--- config.mk ---
export PLATFORM = asap7
export DESIGN_NAME = dm_ibp_buf
export DESIGN_NICKNAME = d
export VERILOG_FILES = /design/src/rtl/dm_ibp_buf.sv
export SDC_FILE = /design/constraint.sdc
export NUM_CORES = 1
export LEC_CHECK = 0
export ABC_CLOCK_PERIOD_IN_PS = 3060
export BUFFER_PORTS_ARGS = -buffer_cell BUFx2_ASAP7_75t_R
export CAP_MARGIN = 20
export CORE_ASPECT_RATIO = 1.25
export CORE_MARGIN = 0.75
export CORE_UTILIZATION = 60
export CORNER = TC
export DETAILED_ROUTE_END_ITERATION = 12
export MAX_ROUTING_LAYER = M5
export PLACE_DENSITY = 0.87
export REMOVE_ABC_BUFFERS = 1
export SETUP_SLACK_MARGIN = 50.0
export SLEW_MARGIN = 20
export SYNTH_ARGS = -nofsm -noshare
export SYNTH_HDL_FRONTEND = slang
export SYNTH_SLANG_ARGS = --single-unit
--- constraint.sdc ---
# times in ps, capacitances in fF
create_clock -name clk -period 3060 [get_ports clk]
set_clock_uncertainty 5 [all_clocks]
set_input_delay 153 -clock clk [delete_from_list [all_inputs] [get_ports clk]]
set_output_delay 153 -clock clk [all_outputs]
set_load 2 [all_outputs]
--- src/rtl/dm_ibp_buf.sv ---
// Debug-module IBP decoupling buffer: four independent in-order FIFOs
// (command, write data, read response, write response) gated by dm_active.

module dm_ibp_fifo #(
    parameter int unsigned W     = 1,
    parameter int unsigned DEPTH = 2
) (
    input  logic         clk,
    input  logic         rst_a,
    input  logic         en,
    input  logic         in_valid,
    output logic         in_accept,
    input  logic [W-1:0] in_data,
    output logic         out_valid,
    input  logic         out_accept,
    output logic [W-1:0] out_data,
    output logic         empty
);
    localparam int unsigned CNT_W = $clog2(DEPTH + 1);
    localparam int unsigned PTR_W = (DEPTH > 1) ? $clog2(DEPTH) : 1;

    logic [W-1:0]     mem [DEPTH];
    logic [PTR_W-1:0] wr_ptr;
    logic [PTR_W-1:0] rd_ptr;
    logic [CNT_W-1:0] count;
    logic             full;
    logic             push;
    logic             pop;

    // Accept comes from registered occupancy only, so a full FIFO refuses a push even when popping.
    assign full      = (count == CNT_W'(DEPTH));
    assign empty     = (count == '0);
    assign in_accept = en & ~full;
    assign out_valid = en & ~empty;
    assign push      = in_valid & in_accept;
    assign pop       = out_valid & out_accept;
    assign out_data  = out_valid ? mem[rd_ptr] : '0;

    function automatic logic [PTR_W-1:0] ptr_inc(input logic [PTR_W-1:0] p);
        return (p == PTR_W'(DEPTH - 1)) ? '0 : p + PTR_W'(1);
    endfunction

    always_ff @(posedge clk or posedge rst_a) begin
        if (rst_a) begin
            wr_ptr <= '0;
            rd_ptr <= '0;
            count  <= '0;
            for (int i = 0; i < int'(DEPTH); i++) mem[i] <= '0;
        end else begin
            if (push) begin
                mem[wr_ptr] <= in_data;
                wr_ptr      <= ptr_inc(wr_ptr);
            end
            if (pop) rd_ptr <= ptr_inc(rd_ptr);
            count <= count + CNT_W'(push) - CNT_W'(pop);
        end
    end
endmodule

module dm_ibp_buf #(
    parameter int unsigned SBA_ADDR_W = 32,
    parameter int unsigned SBA_DATA_W = 64,
    parameter int unsigned CMD_DEPTH  = 2,
    parameter int unsigned WR_DEPTH   = 2,
    parameter int unsigned RD_DEPTH   = 2,
    parameter int unsigned RESP_DEPTH = 2
) (
    input  logic                    clk,
    input  logic                    rst_a,
    input  logic                    dm_active,

    input  logic                    mst_cmd_valid,
    output logic                    slv_cmd_accept,
    input  logic                    mst_cmd_read,
    input  logic [SBA_ADDR_W-1:0]   mst_cmd_addr,
    input  logic [3:0]              mst_cmd_space,
    input  logic [3:0]              mst_cmd_burst,
    output logic                    slv_cmd_valid,
    input  logic                    mst_cmd_accept,
    output logic                    slv_cmd_read,
    output logic [SBA_ADDR_W-1:0]   slv_cmd_addr,
    output logic [3:0]              slv_cmd_space,
    output logic [3:0]              slv_cmd_burst,

    input  logic                    mst_wr_valid,
    output logic                    slv_wr_accept,
    input  logic [SBA_DATA_W-1:0]   mst_wr_data,
    input  logic [SBA_DATA_W/8-1:0] mst_wr_mask,
    input  logic                    mst_wr_last,
    output logic                    slv_wr_valid,
    input  logic                    mst_wr_accept,
    output logic [SBA_DATA_W-1:0]   slv_wr_data,
    output logic [SBA_DATA_W/8-1:0] slv_wr_mask,
    output logic                    slv_wr_last,

    input  logic                    mst_rd_valid,
    output logic                    slv_rd_accept,
    input  logic                    mst_rd_err,
    input  logic [SBA_DATA_W-1:0]   mst_rd_data,
    input  logic                    mst_rd_last,
    output logic                    slv_rd_valid,
    input  logic                    mst_rd_accept,
    output logic                    slv_rd_err,
    output logic [SBA_DATA_W-1:0]   slv_rd_data,
    output logic                    slv_rd_last,

    input  logic                    mst_wr_done,
    input  logic                    mst_wr_err,
    output logic                    slv_wr_resp_accept,
    output logic                    slv_wr_done,
    output logic                    slv_wr_err,
    input  logic                    mst_wr_resp_accept,

    output logic                    ibp_idle
);
    localparam int unsigned MASK_W = SBA_DATA_W / 8;
    localparam int unsigned CMD_W  = 1 + SBA_ADDR_W + 8;
    localparam int unsigned WR_W   = SBA_DATA_W + MASK_W + 1;
    localparam int unsigned RD_W   = 1 + SBA_DATA_W + 1;

    logic [CMD_W-1:0] cmd_out;
    logic [WR_W-1:0]  wr_out;
    logic [RD_W-1:0]  rd_out;
    logic [3:0]       empty;

    dm_ibp_fifo #(.W(CMD_W), .DEPTH(CMD_DEPTH)) u_cmd (
        .clk(clk), .rst_a(rst_a), .en(dm_active),
        .in_valid(mst_cmd_valid), .in_accept(slv_cmd_accept),
        .in_data({mst_cmd_read, mst_cmd_addr, mst_cmd_space, mst_cmd_burst}),
        .out_valid(slv_cmd_valid), .out_accept(mst_cmd_accept),
        .out_data(cmd_out), .empty(empty[0])
    );

    dm_ibp_fifo #(.W(WR_W), .DEPTH(WR_DEPTH)) u_wr (
        .clk(clk), .rst_a(rst_a), .en(dm_active),
        .in_valid(mst_wr_valid), .in_accept(slv_wr_accept),
        .in_data({mst_wr_data, mst_wr_mask, mst_wr_last}),
        .out_valid(slv_wr_valid), .out_accept(mst_wr_accept),
        .out_data(wr_out), .empty(empty[1])
    );

    dm_ibp_fifo #(.W(RD_W), .DEPTH(RD_DEPTH)) u_rd (
        .clk(clk), .rst_a(rst_a), .en(dm_active),
        .in_valid(mst_rd_valid), .in_accept(slv_rd_accept),
        .in_data({mst_rd_err, mst_rd_data, mst_rd_last}),
        .out_valid(slv_rd_valid), .out_accept(mst_rd_accept),
        .out_data(rd_out), .empty(empty[2])
    );

    // Write response: the done strobe is the valid, the error bit is the whole entry.
    dm_ibp_fifo #(.W(1), .DEPTH(RESP_DEPTH)) u_resp (
        .clk(clk), .rst_a(rst_a), .en(dm_active),
        .in_valid(mst_wr_done), .in_accept(slv_wr_resp_accept),
        .in_data(mst_wr_err),
        .out_valid(slv_wr_done), .out_accept(mst_wr_resp_accept),
        .out_data(slv_wr_err), .empty(empty[3])
    );

    assign {slv_cmd_read, slv_cmd_addr, slv_cmd_space, slv_cmd_burst} = cmd_out;
    assign {slv_wr_data, slv_wr_mask, slv_wr_last}                   = wr_out;
    assign {slv_rd_err, slv_rd_data, slv_rd_last}                    = rd_out;
    assign ibp_idle = &empty;
endmodule

Yosys cells after proc, flatten, opt, wreduce, memory -nomap -nowiden
Cells that the tools add are included.
- bits in registers: 378
- output and inout bits: 190
- logic and storage cells: 129
- add/sub/neg operators: 16
- $lt $le $gt $ge: 12
- equal/unequal tests: 4
- mux-type cells: 36
- bitwise gates (word level): 32
- reduce and logical (&&, ||, !) cells: 9
- operator list (cell ; number):
    $mux W73 ; 5
    $mux W66 ; 5
    $mux W41 ; 5
    $bwmux W146 ; 1
    $bwmux W132 ; 1
    $bwmux W82 ; 1
    $demux W73 S1 ; 1
    $demux W66 S1 ; 1
    $demux W41 S1 ; 1
    $and A1 B1 Y1 ; 16
    $ge A2 B2 Y1 const B ; 8
    $not A1 Y2 ; 8
    $mux W1 ; 13
    $add A1 B1 Y1 const B ; 8
    $add A2 B1 Y2 ; 4
    $eq A2 B2 Y1 const B ; 4
    $logic_not A2 Y1 ; 4
    $lt A2 B1 Y1 const B ; 4
    $not A1 Y1 ; 8
    $sub A2 B1 Y2 ; 4
    $logic_and A1 B1 Y1 ; 4
    $reduce_and A4 Y1 ; 1
    $bwmux W2 ; 1
    $demux W1 S1 ; 1

Depth between registers and ports, before layout
Gate-level depths: netlist of the first run.
- depth in word-level cells: 6
- mapped depth: 6
- mapped depth without buffers: 4

By module
From an unflattened synthesis of the first run, not the netlist that was laid out.
- cells, all modules: 1896
- area total of the unflattened synthesis: 288.101 um^2
- modules (own cells, without submodules) (module ; times used ; cells each ; area each (um^2)):
    dm_ibp_fifo (u_wr) ; 1 ; 746 ; 116.203
    dm_ibp_fifo (u_rd) ; 1 ; 677 ; 100.515
    dm_ibp_fifo (u_cmd) ; 1 ; 433 ; 66.018
    dm_ibp_fifo (u_resp) ; 1 ; 39 ; 5.249
    dm_ibp_buf ; 1 ; 1 ; 0.117

Worst setup path after synthesis of the first run
No wires, ideal clock.
- path kind: input port to output port
- from: in dm_active
- to: out slv_wr_data[13]
- data arrival time: 284.1 ps
- required time: 2902.0 ps
- path slack: 2617.9 ps
- cell stages on the path: 5
- buffers on the path: 3
- path through: BUFx3 OA21x2 BUFx6f BUFx2 OA211x2
- longest elaborated chain between the ends: 2
- ends and longest elaborated chain (element ; line ; RTL):
    from (decl) ; 70 ; input logic dm_active,
    $and A1 B1 Y1 ; 34 ; assign out_valid = en & ~empty;
    $mux W73 ; 37 ; assign out_data = out_valid ? mem[rd_ptr] : '0;
    to (decl) ; 92 ; output logic [SBA_DATA_W-1:0] slv_wr_data,
No other way between the ends.

Final worst setup path of the first run
- from: reg u_wr.rd_ptr
- to: out slv_wr_data[63]
- longest elaborated chain between the ends: 5
- ends and longest elaborated chain (element ; line ; RTL):
    from (decl) ; 24 ; logic [PTR_W-1:0] rd_ptr;
    from (signal assigned) ; 54 ; if (pop) rd_ptr <= ptr_inc(rd_ptr);
    $not A1 Y2 (implied by the code) ; 37 ;
    $mux W73 (implied by the code) (3 in series) ; 37 ;
    $mux W73 ; 37 ;
No other way between the ends. The select of a mux whose other input is x is not followed.

==> flow_summary.ini, run 1 <==
[run_status]
status = completed

[logic_synthesis]
seq_area_frac_synth_pct = 51.1
syn_avg_cell_area_um2 = 0.149
synth_cell_types = 22
synth_seq_cells = 378
synth_largest_area_cell = DFFASRHQNx1
syn-cell-area_um2 = 281
netlist_top_cells_area = DFFASRHQNx1, NAND2x1, OA21x2
synth_warnings = 1
netlist_instances = 1889
synth_top_area_share_pct = 51.1

[cells_and_area]
areaGrowthSynthToFinish_pct = 18.1
layout.nets = 2748
drive_above_1_share_pct = 40.1
stdcell_area_um2 = 332
num_antenna_cells = 0
fillers = 2166
fin_util_pct = 71.4

[routing]
wire_per_inst_um = 2.05
ant_nets = 0
routed_via_density = 7.02
drt_iter0_drc = 570
via_count = 19280
drc = 0
dr.pass1.iters = 4
routed_wl_um = 5630

[cts]
cts_hold_buf = 0
cts-root-buf = BUFx8
cts.sinks = 378
clk_pin_slew_ps = 17
cts.path.max_buffers = 3
htree_levels = 1
cts_made_buffers = 20
clk_latency_ps = 89
post-cts-setup-buffer-count = 0
cts_tree = done
cts_resized = 0

[worst_setup_path]
end_kind = output pin
cp_max_fo = 64
required_ps = 2902
cp-start-kind = flop
criticalPathCategory = reg2out
crit_arrival_ps = 496

[floorplanning]
die_area_um2 = 535
core_area_um2 = 465
die-height_um = 25.7
initial_core_util_pct = 60.4
pin_count = 382
die_x_um = 20.8
rows = 89

[placed_design]
dpl_cell_area_um2 = 319
dp_hpwl_um = 3780
place_congestion = 0.635
numPortBuffers = 381

[timing]
max_freq_ghz = 1.53
maxSlewHeadroom_pct = 19.3
setup_viol = 0
finalHoldViolCount = 0
fin_setup_tns_ps = 0
drv_slew = 0
post-route-period-util_pct = 21.4
worstMarginPinSlew_ps = 258
period_minus_slack_ps = 654
rsz0062_at_grt = no

[global_routing]
grt_first_pass_wirelength_um = 8950
grt_max_degree = 134
grt_pass1_vias = 17578
grtUsageTotal_pct = 16.2
grt-ovfl-total = 0

[pwr]
power_leakage_nw = 227
powerDensity_mw_per_mm2 = 2380
ir_worst_vdd_uv = 766

[worst_hold_path]
min-delay-path-class = reg2reg

[run]
drv_cap = 0
==> cells in the final DEF, fill, tap and decap left out, types with 2 or more instances in the layout <==
cell and count:
NAND2x1 553, BUFx2 383, DFFASRHQNx1 378, TIEHIx1 378, OA21x2 365, INVx1 194, OA211x2 181, AO21x1 23
BUFx16f 21, AND2x2 15, XNOR2x2 12, BUFx3 10, OR3x1 9, BUFx24 8, BUFx10 7, AO211x2 6
BUFx8 5, BUFx6f 5, INVx2 3, INVx3 3, INVx4 2, BUFx12f 2
==> layer usage <==
layer  wire [um]  part of all wire, %  GRT usage [%]
M4           752                   13           2.99
M7             0                    0              -
M2          1870                   33           30.1
M6             0                    0              -
M5           258                  4.6           3.65
M3          2750                   49           24.7
==> state kept, by name, summed over array words and instances (netlist names) <==
| signal | cells |
|---|---|
| u_rd.mem | 132 |
| u_resp.rd_ptr | 1 |
| u_resp.count | 2 |
| u_rd.count | 2 |
| u_cmd.count | 2 |
| u_cmd.mem | 82 |
| u_cmd.wr_ptr | 1 |
| u_wr.rd_ptr | 1 |
| u_rd.wr_ptr | 1 |
| u_wr.mem | 146 |
| u_resp.mem | 2 |
| u_resp.wr_ptr | 1 |
| u_wr.wr_ptr | 1 |
| u_wr.count | 2 |
| u_cmd.rd_ptr | 1 |
| u_rd.rd_ptr | 1 |
==> cell usage after synthesis <==
cell         count
OA211x2        181
OR3x1            9
AO211x2          6
AND4x1           1
TIEHIx1          1
NAND2x2          1
INVx2            3
NOR2x1           1
NAND2x1        553
OA21x2         365
BUFx2           63
INVx1          195
XNOR2x2         12
BUFx4f          13
AO21x1          23
BUFx6f          33
AND2x2          15
DFFASRHQNx1    378
BUFx3           33
AND5x1           1
AND3x1           1
OAI21x1          1
==> through the flow <==
| stage | worst slack (ps) | total power, mW | instances | hold slack, ps |
|---|---|---|---|---|
| after CTS | 2453 | 0.780 | 2736 | 65.2 |
| after detailed placement | 2427 | 0.676 | 2700 | 65.0 |
| after floorplan | 1851 | 0.612 | 2124 | 64.0 |
| after global routing | 2404 | 0.814 | 2748 | 66.3 |
| after global placement | 2435 | 0.668 | 2698 | 65.1 |
| final | 2406 | 0.789 | 2748 | 64.8 |
==> report_power, final <==
part	switching, mW	internal, mW	total, mW
registers	0.0640	0.262	0.327
logic	0.161	0.196	0.357
clock network	0.0495	0.0554	0.105
==> logic make-up after synthesis <==
group	after synthesis	share of synthesized area [%]
other	1	0.0156
AO/OA/AOI/OAI	576	22.1
buffers and inverters	340	8.02
XOR/XNOR	12	0.686
flip-flops	378	51.1
AND/OR/NAND/NOR	582	18.2
==> critical path, cell delays in order (launching register included) <==
cell	delay (ps)
DFFASRHQNx1	123
BUFx6f	47
BUFx24	31
BUFx24	54
NAND2x1	35
OA211x2	30
BUFx2	22
==> worst paths after layout <==
kind / slack [ps] / from / cells past startpoint / endpoint
worst max-delay path: 2406 / u_wr.rd_ptr$_DFFE_PP0P_ / 6 / slv_wr_data[63]
min in group asynchronous: 83 / rst_a / 2 / u_wr.mem[31]$_DFFE_PP0P_
max in group asynchronous: 2542 / rst_a / 5 / u_cmd.mem[24]$_DFFE_PP0P_
worst max register to register: 2558 / u_wr.count[0]$_DFF_PP0_ / 6 / u_wr.mem[87]$_DFFE_PP0P_
worst min-delay path: 65 / u_cmd.mem[33]$_DFFE_PP0P_ / 2 / u_cmd.mem[33]$_DFFE_PP0P_
worst min register to register: 65 / u_cmd.mem[33]$_DFFE_PP0P_ / 2 / u_cmd.mem[33]$_DFFE_PP0P_
==> final cells by class <==
class | instances | area, um2 | area share [%]
Sequential cell | 378 | 143 | 43.2
Multi-Input combinational cell | 1170 | 115 | 34.6
Timing Repair Buffer | 410 | 34.6 | 10.4
Tie cell | 378 | 16.5 | 4.99
Inverter | 198 | 8.75 | 2.64
Clock buffer | 31 | 8.02 | 2.42
Tap cell | 178 | 5.19 | 1.57
Clock inverter | 5 | 0.408 | 0.123
Note: power is estimated with default switching activity, not from simulation.
==> run 2: changes to the inputs <==
--- a/config.mk
+++ b/config.mk
@@ -5,16 +5,16 @@
 export SDC_FILE = /design/constraint.sdc
 export NUM_CORES = 1
 export LEC_CHECK = 0
-export ABC_CLOCK_PERIOD_IN_PS = 3060
+export ABC_CLOCK_PERIOD_IN_PS = 610
 export BUFFER_PORTS_ARGS = -buffer_cell BUFx2_ASAP7_75t_R
 export CAP_MARGIN = 20
 export CORE_ASPECT_RATIO = 1.25
 export CORE_MARGIN = 0.75
-export CORE_UTILIZATION = 60
+export CORE_UTILIZATION = 57
 export CORNER = TC
 export DETAILED_ROUTE_END_ITERATION = 12
 export MAX_ROUTING_LAYER = M5
-export PLACE_DENSITY = 0.87
+export PLACE_DENSITY = 0.83
 export REMOVE_ABC_BUFFERS = 1
 export SETUP_SLACK_MARGIN = 50.0
 export SLEW_MARGIN = 20
==> constraint.sdc (replaced) <==
# times in ps, capacitances in fF
create_clock -name clk -period 610 [get_ports clk]
set_clock_uncertainty 5 [all_clocks]
set_input_delay 30.5 -clock clk [delete_from_list [all_inputs] [get_ports clk]]
set_output_delay 30.5 -clock clk [all_outputs]
set_load 2 [all_outputs]
==> flow_summary.ini, run 2 (synthesized netlist as in run 1, its figures left out) <==
[run_status]
status = completed

[routing]
wl_m2_um = 2180
wire_per_inst_um = 2.17
highest_layer = M5
via_count = 24156
drc = 0
m3_length_um = 4090
dr.pass1.iters = 4
routed_via_density = 6.90
wl_m4_um = 1030
drt_iter0_drc = 654
routed_wl_um = 7590
ant_nets = 0

[cts]
cts_made_buffers = 20
htree_levels = 1
cts-root-buf = BUFx8
clk_latency_ps = 91
cts.sinks = 378
cts_resized = 0
cts.path.max_buffers = 3
cts_hold_buf = 549
cts_tree = done
post-cts-setup-buffer-count = 0
clk_pin_slew_ps = 19

[timing]
max_freq_ghz = 2.04
drv_slew = 0
setup_viol = 0
post-route-period-util_pct = 80.2
period_minus_slack_ps = 489
rsz0062_at_grt = no
fin_setup_tns_ps = 0
worstMarginPinSlew_ps = 270
finalHoldViolCount = 0
hold_ws_ps = 4.79
maxSlewHeadroom_pct = 15.7

[placed_design]
place_congestion = 0.596
dp_hpwl_um = 3790
numPortBuffers = 381
dpl_cell_area_um2 = 319
placed_cells = 2708

[worst_hold_path]
min-delay-path-class = in2reg
hold_depth = 4
holdCritStartpoint = mst_cmd_accept
holdPathEnd = u_cmd.rd_ptr$_DFFE_PP0P_

[floorplanning]
pin_count = 382
rows = 91
die_x_um = 21.3
initial_core_util_pct = 57.6
die-height_um = 26.3
core_area_um2 = 487
die_area_um2 = 562

[worst_setup_path]
cpPeakStageDelay_ps = 97
end_kind = output pin
cp-start-kind = flop
timing.rr.end = u_wr.mem[100]$_DFFE_PP0P_
path_delay_family = compound AO/OA/AOI/OAI gates
slowest_stage = OA211x2
r2r_cells = 4
cp_max_fo = 68
required_ps = 575
crit_arrival_ps = 454
r2r_start = u_wr.count[0]$_DFF_PP0_
path_cells = INVx1, OA21x2, OA211x2, BUFx2
r2r_slack_ps = 204
criticalPathCategory = reg2out
path_buf_inv = 2
crit_path_start = u_rd.count[0]$_DFF_PP0_

[cells_and_area]
fillers = 1662
regMostFlops = u_wr.mem
layout.nets = 3496
stdcell_count = 3499
largest_reg_flops = 146
areaGrowthSynthToFinish_pct = 37.2
final_common_cell = BUFx2
stdcell_area_um2 = 385
reg_top3 = u_wr.mem (146), u_rd.mem (132), u_cmd.mem (82)
num_antenna_cells = 0
drive_above_1_share_pct = 53.6
final_cell_mix = BUFx2, NAND2x1, DFFASRHQNx1, TIEHIx1, OA21x2

[global_routing]
grtUsageTotal_pct = 18.5
grt_pass1_vias = 21074
grt_max_degree = 134
grt_first_pass_wirelength_um = 10700
grt-ovfl-total = 0

[pwr]
powerDensity_mw_per_mm2 = 11100
ir_worst_vdd_uv = 3440
p_total_mw = 4.29
power_leakage_nw = 275

[run]
drv_cap = 0
==> run 2: report_power, final <==
| part | switching (mW) | internal, mW | total, mW |
|---|---|---|---|
| combinational | 0.948 | 1.17 | 2.12 |
| sequential | 0.336 | 1.32 | 1.65 |
| clock | 0.259 | 0.263 | 0.522 |
| total | 1.54 | 2.75 | 4.29 |
==> run 2: area by class of cell <==
cell class | instances | area [um2] | area share (%)
sequential | 378 | 143 | 37.2
multi-input combinational | 1170 | 115 | 29.8
timing repair buffer | 1158 | 88.1 | 22.9
tie | 378 | 16.5 | 4.29
inverter | 198 | 8.75 | 2.27
clock buffer | 30 | 7.60 | 1.97
tap | 182 | 5.31 | 1.38
clock inverter | 5 | 0.729 | 0.189
==> run 2: worst max-delay path by stage <==
stage	end	slack, ps	cells after the start
3_3_place_gp	u_wr.mem[116]$_DFFE_PP0P_	231	5
4_1_cts	slv_rd_data[56]	146	4
2_1_floorplan	u_cmd.count[0]$_DFF_PP0_	-477	1
3_5_place_dp	u_wr.mem[116]$_DFFE_PP0P_	226	5
6_report	slv_rd_data[20]	121	4
5_1_grt	slv_rd_data[20]	115	4
==> run 2: metal layers <==
layer / up-vias / GRT usage (%)
M4: 309 / 2.62
M6: 0 / -
M3: 2412 / 30.6
M1: 8567 / -
M5: 0 / 3.48
M2: 12868 / 32.7
M7: - / -
==> run 2: tightest hold or removal path: stages <==
cell	delay [ps]
BUFx2	16
BUFx2	22
AND2x2	22
XNOR2x2	25
==> run 2: metrics by stage <==
stage	util [%]	setup slack, ps
floorplan	-	-477
global placement	65.6	231
detailed placement	65.6	226
CTS	75.5	146
global route	79.1	115
finish	79.1	121
